<file path="src/rtl/lut_stream_loader.sv">
// Streams table words MSB-first into a serial-load LUT over sd/cs_n.
// Build option LUT_LOADER_CRC_EN adds a CRC-8 (0x07) of the bits sent.
module lut_stream_loader #(
    parameter  int WORD_W     = 4,
    parameter  int TOTAL_BITS = 256,
    localparam int NUM_WORDS  = TOTAL_BITS / WORD_W,
    localparam int CNT_W      = $clog2(NUM_WORDS + 1)
) (
    input  logic              clk,
    input  logic              rst,
    input  logic              start,
    input  logic              abort,
    input  logic [WORD_W-1:0] in_data,
    input  logic              in_valid,
    output logic              in_ready,
    output logic              sd,
    output logic              cs_n,
    output logic              busy,
    output logic              done,
    output logic [CNT_W-1:0]  word_cnt
`ifdef LUT_LOADER_CRC_EN
    ,
    output logic [7:0]        crc
`endif
);

    localparam int BL_W = (WORD_W > 1) ? $clog2(WORD_W) : 1;

    typedef enum logic {
        IDLE,
        LOAD
    } state_t;

    state_t            state_q, state_d;
    logic [WORD_W-1:0] shreg_q, shreg_d;
    logic [BL_W-1:0]   bits_left_q, bits_left_d;
    logic [CNT_W-1:0]  word_cnt_q, word_cnt_d;
    logic              sd_q, sd_d;
    logic              cs_n_q, cs_n_d;
    logic              busy_q, busy_d;
    logic              done_q, done_d;
    logic              shift_en;
    logic              clr_crc;
    logic              accept;

    assign in_ready = (state_q == LOAD) && (bits_left_q == '0)
                   && (word_cnt_q < CNT_W'(NUM_WORDS)) && !abort;
    assign accept   = in_valid && in_ready;

    assign sd       = sd_q;
    assign cs_n     = cs_n_q;
    assign busy     = busy_q;
    assign done     = done_q;
    assign word_cnt = word_cnt_q;

    // State and datapath registers
    always_ff @(posedge clk or posedge rst) begin
        if (rst) begin
            state_q     <= IDLE;
            shreg_q     <= '0;
            bits_left_q <= '0;
            word_cnt_q  <= '0;
            sd_q        <= 1'b0;
            cs_n_q      <= 1'b1;
            busy_q      <= 1'b0;
            done_q      <= 1'b0;
        end else begin
            state_q     <= state_d;
            shreg_q     <= shreg_d;
            bits_left_q <= bits_left_d;
            word_cnt_q  <= word_cnt_d;
            sd_q        <= sd_d;
            cs_n_q      <= cs_n_d;
            busy_q      <= busy_d;
            done_q      <= done_d;
        end
    end

    // Next state: abort wins over shifting, accepting and completing
    always_comb begin
        state_d     = state_q;
        shreg_d     = shreg_q;
        bits_left_d = bits_left_q;
        word_cnt_d  = word_cnt_q;
        sd_d        = sd_q;
        cs_n_d      = cs_n_q;
        busy_d      = busy_q;
        done_d      = 1'b0;
        shift_en    = 1'b0;
        clr_crc     = 1'b0;
        unique case (state_q)
            IDLE: begin
                cs_n_d = 1'b1;
                if (start) begin
                    state_d     = LOAD;
                    busy_d      = 1'b1;
                    word_cnt_d  = '0;
                    bits_left_d = '0;
                    clr_crc     = 1'b1;
                end
            end
            LOAD: begin
                if (abort) begin
                    state_d = IDLE;
                    cs_n_d  = 1'b1;
                    busy_d  = 1'b0;
                end else if (bits_left_q != '0) begin
                    sd_d        = shreg_q[WORD_W-1];
                    shreg_d     = shreg_q << 1;
                    cs_n_d      = 1'b0;
                    bits_left_d = bits_left_q - BL_W'(1);
                    shift_en    = 1'b1;
                end else if (accept) begin
                    sd_d        = in_data[WORD_W-1];
                    shreg_d     = in_data << 1;
                    cs_n_d      = 1'b0;
                    bits_left_d = BL_W'(WORD_W - 1);
                    word_cnt_d  = word_cnt_q + CNT_W'(1);
                    shift_en    = 1'b1;
                end else if (word_cnt_q == CNT_W'(NUM_WORDS)) begin
                    state_d = IDLE;
                    cs_n_d  = 1'b1;
                    busy_d  = 1'b0;
                    done_d  = 1'b1;
                end else begin
                    cs_n_d = 1'b1;
                end
            end
            default: state_d = IDLE;
        endcase
    end

`ifdef LUT_LOADER_CRC_EN
    logic [7:0] crc_q, crc_d;

    function automatic logic [7:0] crc8_step(input logic [7:0] c,
                                             input logic       b);
        logic fb;
        fb = c[7] ^ b;
        return {c[6:0], 1'b0} ^ (fb ? 8'h07 : 8'h00);
    endfunction

    assign crc = crc_q;

    // CRC follows every bit presented on sd
    always_comb begin
        crc_d = crc_q;
        if (clr_crc) begin
            crc_d = 8'h00;
        end else if (shift_en) begin
            crc_d = crc8_step(crc_q, sd_d);
        end
    end

    // CRC register
    always_ff @(posedge clk or posedge rst) begin
        if (rst) begin
            crc_q <= 8'h00;
        end else begin
            crc_q <= crc_d;
        end
    end
`else
    logic unused_crc;
    assign unused_crc = shift_en ^ clr_crc;
`endif

endmodule

</file>
<file path="config.mk">
export PLATFORM = ihp-sg13g2
export DESIGN_NAME = lut_stream_loader
export DESIGN_NICKNAME = d
export VERILOG_FILES = /design/src/rtl/lut_stream_loader.sv
export SDC_FILE = /design/constraint.sdc
export NUM_CORES = 1
export LEC_CHECK = 0
export BUFFER_PORTS_ARGS = -buffer_cell sg13g2_buf_1
export CAP_MARGIN = 20
export CORE_AREA = 22 22 85 88
export CTS_BUF_LIST = sg13g2_buf_16
export DETAILED_ROUTE_END_ITERATION = 12
export DIE_AREA = 0 0 107 110
export PLACE_DENSITY = 0.67
export SYNTH_ARGS = -nofsm -noshare
export SYNTH_HDL_FRONTEND = slang
export SYNTH_SLANG_ARGS = --single-unit
</file>
<file path="constraint.sdc">
create_clock -name clk -period 0.9 [get_ports clk]
set_input_delay 0.18 -clock clk [delete_from_list [all_inputs] [get_ports clk]]
set_output_delay 0.18 -clock clk [all_outputs]
set_load 0.005 [all_outputs]
</file>
# Word level (Yosys, flattened, before mapping)
# Index checks and enable logic that the tools add are counted.
[word_totals]
ff_bits = 18
rom_bits = 0
ram_bits = 0
mem_count = 0
wordCells = 69
latchBits = 0
[op_classes]
addsub = 2
n_mux = 35
mul = 0
n_bitwise = 2
reduce_logical = 12
n_div = 0
n_eq_ne = 9
shifts = 0
n_lt_le_gt_ge = 1
[op_table]
columns = ["cell", "n"]
rows = [
  ["$mux W7", 4],
  ["$mux W1", 20],
  ["$pmux W7 S2", 1],
  ["$mux W2", 4],
  ["$mux W4", 2],
  ["$reduce_and A4 Y1", 2],
  ["$add A7 B1 Y7 const B", 1],
  ["$eq A7 B7 Y1 const B", 1],
  ["$lt A7 B7 Y1 const B", 1],
  ["$ne A2 B2 Y1 const B", 3],
  ["$ne A3 B3 Y1 const B", 2],
  ["$pmux W1 S2", 3],
  ["$reduce_and A3 Y1", 2],
  ["$logic_and A1 B1 Y1", 4],
  ["$pmux W2 S2", 1],
  ["$reduce_bool A2 Y1", 2],
  ["$ne A3 B1 Y1 const B", 1],
  ["$ne A3 B2 Y1 const B", 1],
  ["$logic_not A2 Y1", 1],
  ["$ne A2 B1 Y1 const B", 1],
  ["$not A1 Y1", 2],
  ["$sub A2 B1 Y2 const B", 1],
  ["$logic_not A1 Y1", 1],
]

# Depth between registers and ports, before layout
# Gate-level depths: netlist of run 1.
[logic_depth]
word_depth = 9
depth_mapped = 5

# Worst setup path before layout of run 1
# Ideal clock, no wire load.
[synth_timing]
kind = "flip-flop to flip-flop"
start = "reg word_cnt_q[0], in the netlist word_cnt[0]"
end = "reg word_cnt_q[6], in the netlist word_cnt[6]"
slack_ns = 0.008
n_path_buf = 0
period_less_slack_ns = 0.892
setup_time_ns = 0.125
required_ns = 0.775
stages_incl_launch_ff = 5
arrival_ns = 0.768
path_cell_list = "dfrbpq_1 -> nand3b_1 -> nor4_2 -> nand4_1 -> a21oi_1"
[synth_between]
elab_chain_len = 6
elab_cells_between_ends = 11
[synth_lines]
columns = ["element", "line", "rtl"]
rows = [
  ["start: declaration", "37", "logic [CNT_W-1:0] word_cnt_q, word_cnt_d;"],
  ["start signal: assignment", "71", "word_cnt_q <= word_cnt_d;"],
  ["parallel branches: the longest is 6 deep, another holds $add A7 B1 Y7", "--", ""],
]
# Several ways; the timed one is not identified. The select of a mux whose other input is x is not followed.
# A chain may end at the register's enable or synchronous reset.

# Worst setup path after layout of run 1
[layout_timing]
start = "reg bits_left_q[0]"
end = "reg word_cnt_q[1], in the netlist word_cnt[1]"
[layout_between]
elab_chain_len = 7
elab_cells_between_ends = 9
[layout_lines]
columns = ["element", "line", "rtl"]
rows = [
  ["start: declaration", "36", "logic [BL_W-1:0] bits_left_q, bits_left_d;"],
  ["start signal: assignment", "70", "bits_left_q <= bits_left_d;"],
  ["$logic_not A2 Y1", "46", "assign in_ready = (state_q == LOAD) && (bits_left_q == '0)"],
  ["$logic_and A1 B1 Y1", "46", ""],
  ["$logic_and A1 B1 Y1 (2 in series)", "47", "&& (word_cnt_q < CNT_W'(NUM_WORDS)) && !abort;"],
  ["$logic_and A1 B1 Y1", "48", "assign accept = in_valid && in_ready;"],
  ["$ne A2 B1 Y1 (no line)", "--", ""],
  ["$reduce_and A4 Y1 (no line) *", "--", ""],
]
# Mark *: on every way between the ends. The rest lies on a longest branch, timed or not.

==> metrics.txt, run 1 <==
status=finished with violations; failing checks=setup timing; drt wl/cell=24.03 µm; CTS tree=built; Final Skew=0.001410 ns; Setup crit start=bits_left_q[0]$_DFFE_PP0P_; I/O pins=21; fin. max-slew vios=0; Metal2 WL=1.815 mm; Post-Route WL=3.196 mm; Crit. End Element=register; Worst Min Path Start=in_data[0]; min cycle time layout=0.9357 ns; Hold Crit Endpoint=shreg_q[1]$_DFFE_PP0P_; placed inst area=1778 µm²; global placer's final weighted congestion=0.4875; first-pass GRT wire length=4.478 mm; Setup-failing EPs final=6; Setup CP Type=reg2reg; Initial Utilization=37.58%; cts hold-fix bufs=0; Worst Hold Class=in2reg; core footprint=4041 µm²; IO buf count=20; Crit path arrival time=0.95 ns; CTS Buf Count=5; Max Clk Rate=1069 MHz; DRC=0; syn nets=90; Die Height=110 µm; area grow syn2layout=43.61%; Worst R2R Setup Slack=-0.04 ns; max-capacitance violation count=0; RSZ-0062 raised after global routing=true; Syn Inst Count=81; final hold slack=0.2420 ns; Final Hold Fails=0; Longest Clk Path Bufs=2; row count=17; DRT iter0 DRCs=47; Required @ worst endpoint=0.91 ns; leakage power=130.9 nW; VDD IR-drop max=7.684 mV; max-fanout violation count=0; CTS H-Tree Depth=2; worst slack at placement=-0.08215 ns; Post-Syn Area=1519 µm²; Post-Place Cells=116; Final ANT Viol Nets=0; Vias/cell=5.759; DIE AREA=11770 µm²; R2R depth=5; syn_area_per_cell=18.75 µm²; Finished Cell Area=2181 µm²; share of cells above drive strength 1=20.30%; # fillers=229; number of diodes=0; vias in the first global route=710; Vias=766; CTS Sinks=17; Worst-Skew Late Latency=0.13 ns; DP Wirelength=2.250 mm; startpoint types=register; PwrDens=1329 nW/µm²; CTS root buffer=buf_16; drt first pass iters=4; RR Startpoint=bits_left_q[0]$_DFFE_PP0P_; Hold Path Stages=3; RR Endpoint=word_cnt[1]$_DFFE_PP0P_; initial antenna violation count=0; Setup WS post-layout=-0.03565 ns; global-route usage over all layers=3.738%; Rel. slew slack=90.97%; non-filler cells, final=133; synth unique cells=24; Yosys warning count=1; highest metal used=Metal4; WL Metal3=1.278 mm; width of the chip=107 µm; largest net degree at the start of global routing=9; worst-margin pin slew=0.2264 ns; count of state elements after synthesis=17; Multi-input gate area=655.0 µm²; global route total overflow=0; Final period util=104.0%; FF/Latch Area=840.1 µm²; register area share after synthesis=54.84%; DR WL Metal4=102 µm; Tapcell Cnt=0; CP Max Fanout=6; nets=141; Clock transition at path regs=0.02 ns
power breakdown:
group,internal (mW),total [mW],switching [mW]
registers,1.24,1.30,0.0595
logic,0.281,0.516,0.235
clock network,0.817,1.08,0.267
total,2.34,2.90,0.562
cells in the final DEF (no fill, tap or decap):
cell type / n
buf_1: 35
dfrbpq_1: 13
inv_1: 8
nor2_1: 7
mux2_1: 6
buf_2: 6
o21ai_1: 5
buf_16: 5
xnor2_1: 4
dfrbpq_2: 4
nor2b_1: 3
nand4_1: 3
nand2b_1: 3
nand3_1: 3
nand2_1: 3
nor4_2: 3
buf_8: 3
a21o_1: 2
nor3_1: 2
and4_1: 2
nor3_2: 2
a21oi_1: 2
buf_4: 2
or2_2: 1
inv_2: 1
nand3b_1: 1
nor4_1: 1
and2_1: 1
or3_1: 1
a22oi_1: 1
Yosys cell counts (all sizes together):
master	instances	area share (%)
or2	1	0.60
or3	1	0.84
a21o	2	1.7
mux2	6	7.2
dfrbpq	17	55
and2	1	0.60
a21oi	2	1.2
nand3b	1	0.84
o21ai	5	3.0
nor4	4	3.6
nor3	4	2.9
and4	2	1.9
nor2	7	3.3
nand2b	3	1.8
inv	6	2.2
xnor2	4	3.8
nor2b	3	1.8
nand2	3	1.4
nand3	3	1.8
a22oi	1	0.71
nand4	3	2.2
buf	2	1.9
how the worst max path moves through the flow:
stage / end / slack, ns / depth (start not counted)
floorplan: word_cnt[6]$_DFFE_PP0P_ / 0.008 / 4
global placement: word_cnt[1]$_DFFE_PP0P_ / -0.07 / 6
detailed placement: word_cnt[6]$_DFFE_PP0P_ / -0.08 / 5
CTS: word_cnt[5]$_DFFE_PP0P_ / -0.03 / 4
global route: word_cnt[1]$_DFFE_PP0P_ / -0.1 / 5
finish: word_cnt[1]$_DFFE_PP0P_ / -0.04 / 5
cells by family after synthesis:
logic type | after synthesis | share of synthesized area [%]
xor gates and xnor gates | 4 | 3.823
and+or+nand+nor | 36 | 23.54
DFF | 17 | 54.84
buffers and inverters | 8 | 4.062
AOI/OAI and AO/OA | 10 | 6.569
muxes | 6 | 7.169
metrics by stage:
step                      total power [mW]  utilization [%]  TNS [ns]
final                                2.899            53.97   -0.1301
after global routing                 3.004            53.97   -0.5501
after CTS                            2.816            51.41   -0.1083
after detailed placement             1.692            44.01   -0.5196
after global placement               1.678            44.01   -0.3785
after floorplan                      1.549                -         0
state kept, by name, indices dropped and copies added, names as in the netlist:
signal       cells
shreg_q          3
done             1
state_q          1
word_cnt         7
busy             1
sd               1
cs_n             1
bits_left_q      2
layer usage:
metal / vias up / track usage (%)
Metal3: 18 / 5.510
Metal2: 346 / 9.926
Metal4: 0 / 0
Metal1: 402 / -
Metal5: - / 0
critical path, stage by stage, from the launching register on:
cell	delay [ns]
dfrbpq_2	0.19
or2_2	0.19
nor3_2	0.16
buf_1	0.11
nor3_1	0.03
or3_1	0.13
layout make-up:
cell class / count / share of cell area, %
clock buffers: 5 / 10.40
clock inverters: 3 / 0.7488
inverters: 6 / 1.581
multi-input cells: 56 / 30.03
flip-flops and latches: 17 / 38.52
repair buffers: 46 / 18.72
what timing repair did:
item                                    in CTS  in global routing
gates resized for setup                      9                  7
pin swaps                                    7                 11
setup buffers                                3                  7
endpoints found under the setup margin       9                 13
No activity file was read; power rests on OpenSTA's default activity.
==> run 2: changes to the inputs <==
CTS_CLUSTER_DIAMETER = 120   (was not set)
PLACE_DENSITY = not set   (was 0.67)
==> run 2 against run 1 <==
- the flow still finishes with violations (setup timing)
- die area did not move
- design area rose by 0.17%
- wire length fell by 1.7%
- maximum frequency fell by 1.2%
- register-to-register slack improved by 0.02 ns
- power fell by 0.66%
- sequential cell count did not move
- combinational power fell by 3%
- utilization rose by 0.090 points
- non-clock buffer count rose by 2
- sequential power barely moved
- first-iteration DRC count fell by 21%
- largest cell class unchanged
==> metrics.txt, run 2 (synthesized netlist as in run 1, its figures left out) <==
number of diodes=0; I/O pins=21; RSZ-0062 raised after global routing=true; Final period util=105.3%; R2R depth=5; Reg power frac=45.1%; largest net degree at the start of global routing=8; DRC=0; global-route usage over all layers=4.115%; drt wl/cell=23.27 µm; Crit path arrival time=0.77 ns; DR WL Metal4=56 µm; VDD IR-drop max=8.439 mV; Switch Pwr=553.9 µW; WL Metal3=1.206 mm; worst slack at placement=-0.1292 ns; Clock transition at path regs=0.02 ns; Vias=753; CTS Sinks=17; Hold Crit Endpoint=shreg_q[1]$_DFFE_PP0P_; Final Skew=0.001802 ns; Combinational Power Share=17.4%; min cycle time layout=0.9474 ns; Final Hold Fails=0; nets=143; Final ANT Viol Nets=0; status=finished with violations; CTS Buf Count=5; fin. max-slew vios=0; initial antenna violation count=0; commonest cells after routing, fill and taps aside=buf_1 (38), dfrbpq_1 (14), inv_1 (9), nor2_1 (7), buf_2 (7); RR Endpoint=shreg_q[2]$_DFFE_PP0P_; Worst Hold Class=in2reg; Tapcell Cnt=0; placed inst area=1789 µm²; max-capacitance violation count=0; first-pass GRT wire length=5.119 mm; Vias/cell=5.578; Die Height=110 µm; max-fanout violation count=0; max FFs per register=7; width of the chip=107 µm; CP Max Fanout=5; CTS H-Tree Depth=2; startpoint types=register; Crit. End Element=primary output; global placer's final weighted congestion=0.4636; Longest Clk Path Bufs=2; Worst R2R Setup Slack=-0.02 ns; DRT iter0 DRCs=37; Setup CP Type=reg2out; leakage power=132.7 nW; DIE AREA=11770 µm²; Fin Setup TNS=-0.1203 ns; Initial Utilization=37.58%; share of cells above drive strength 1=18.52%; Metal2 WL=1.878 mm; core footprint=4041 µm²; CTS root buffer=buf_16; Setup-failing EPs final=7; RR Startpoint=bits_left_q[1]$_DFFE_PP0P_; most common cell after layout, fill and taps aside=buf_1; drt first pass iters=4; Clk pwr share=37.5%; sw frac=19.23%; IO buf count=20; Rel. slew slack=90.44%; Hold Path Stages=3; CTS tree=built; area grow syn2layout=43.85%; vias in the first global route=817; Required @ worst endpoint=0.72 ns; worst-margin pin slew=0.2396 ns; Max Clk Rate=1056 MHz; failing checks=setup timing; Setup WS post-layout=-0.04742 ns; highest metal used=Metal4; DP Wirelength=2.397 mm; Post-Route WL=3.141 mm; row count=17; PwrDens=1318 nW/µm²; global route total overflow=0; Finished Cell Area=2185 µm²; Worst Min Path Start=in_data[0]; Pint=2.326 mW; Worst-Skew Late Latency=0.13 ns
run 2: cell count changes in the layout (fill, tap and decap cells not counted), sizes merged:
cell | before | now
buf | 51 | 53
run 2: through the flow:
stage	hold slack (ns)	instances	power [mW]	util (%)
6_report	0.2459	135	2.880	54.06
2_1_floorplan	0.2777	81	1.549	-
5_1_grt	0.2709	135	2.996	54.06
3_5_place_dp	0.3020	119	1.694	44.27
4_1_cts	0.2370	133	2.876	52.45
3_3_place_gp	0.2907	119	1.677	44.27
run 2: cell type report:
type	count	area (µm²)
clock buffer	5	226.8
inverter	6	32.66
sequential	17	838.3
timing repair buffer	48	410.1
multi-input combinational	56	660.4
clock inverter	3	16.33
fill	219	1856
run 2: power by group through the flow:
stage          clock [mW]  sequential [mW]  combinational (mW)
5_1_grt              1.13             1.31               0.553
4_1_cts              1.10             1.30               0.474
2_1_floorplan           0             1.30               0.252
3_5_place_dp            0             1.30               0.394
6_report             1.08             1.30               0.500
3_3_place_gp            0             1.29               0.384
run 2: critical path, stage by stage (launching register included):
cell and delay, ns:
dfrbpq_2 0.18, or2_2 0.19, buf_8 0.10, nor3_2 0.08
buf_2 0.09
run 2: worst max path at each step:
stage / depth (start not counted) / startpoint / slack [ns] / to
final: 4 / bits_left_q[1]$_DFFE_PP0P_ / -0.05 / in_ready
after global routing: 4 / bits_left_q[1]$_DFFE_PP0P_ / -0.1 / in_ready
after CTS: 4 / bits_left_q[1]$_DFFE_PP0P_ / -0.04 / in_ready
after detailed placement: 6 / abort / -0.13 / word_cnt[6]$_DFFE_PP0P_
after global placement: 6 / abort / -0.09 / word_cnt[6]$_DFFE_PP0P_
after floorplan: 4 / word_cnt[0]$_DFFE_PP0P_ / 0.008 / word_cnt[6]$_DFFE_PP0P_
run 2: per-layer routing:
| metal | global-route usage (%) | up-vias |
|---|---|---|
| Metal4 | 0 | 0 |
| Metal2 | 11.15 | 337 |
| Metal5 | 0 | - |
| Metal1 | - | 406 |
| Metal3 | 5.892 | 10 |
run 2: repair_timing:
item,in CTS,in global routing
endpoints found under the hold margin,0,0
gates cloned,0,0
setup endpoints to repair,10,16
resized for setup,9,6
pin swaps,5,4
hold buffers,0,0
setup buffers,6,2
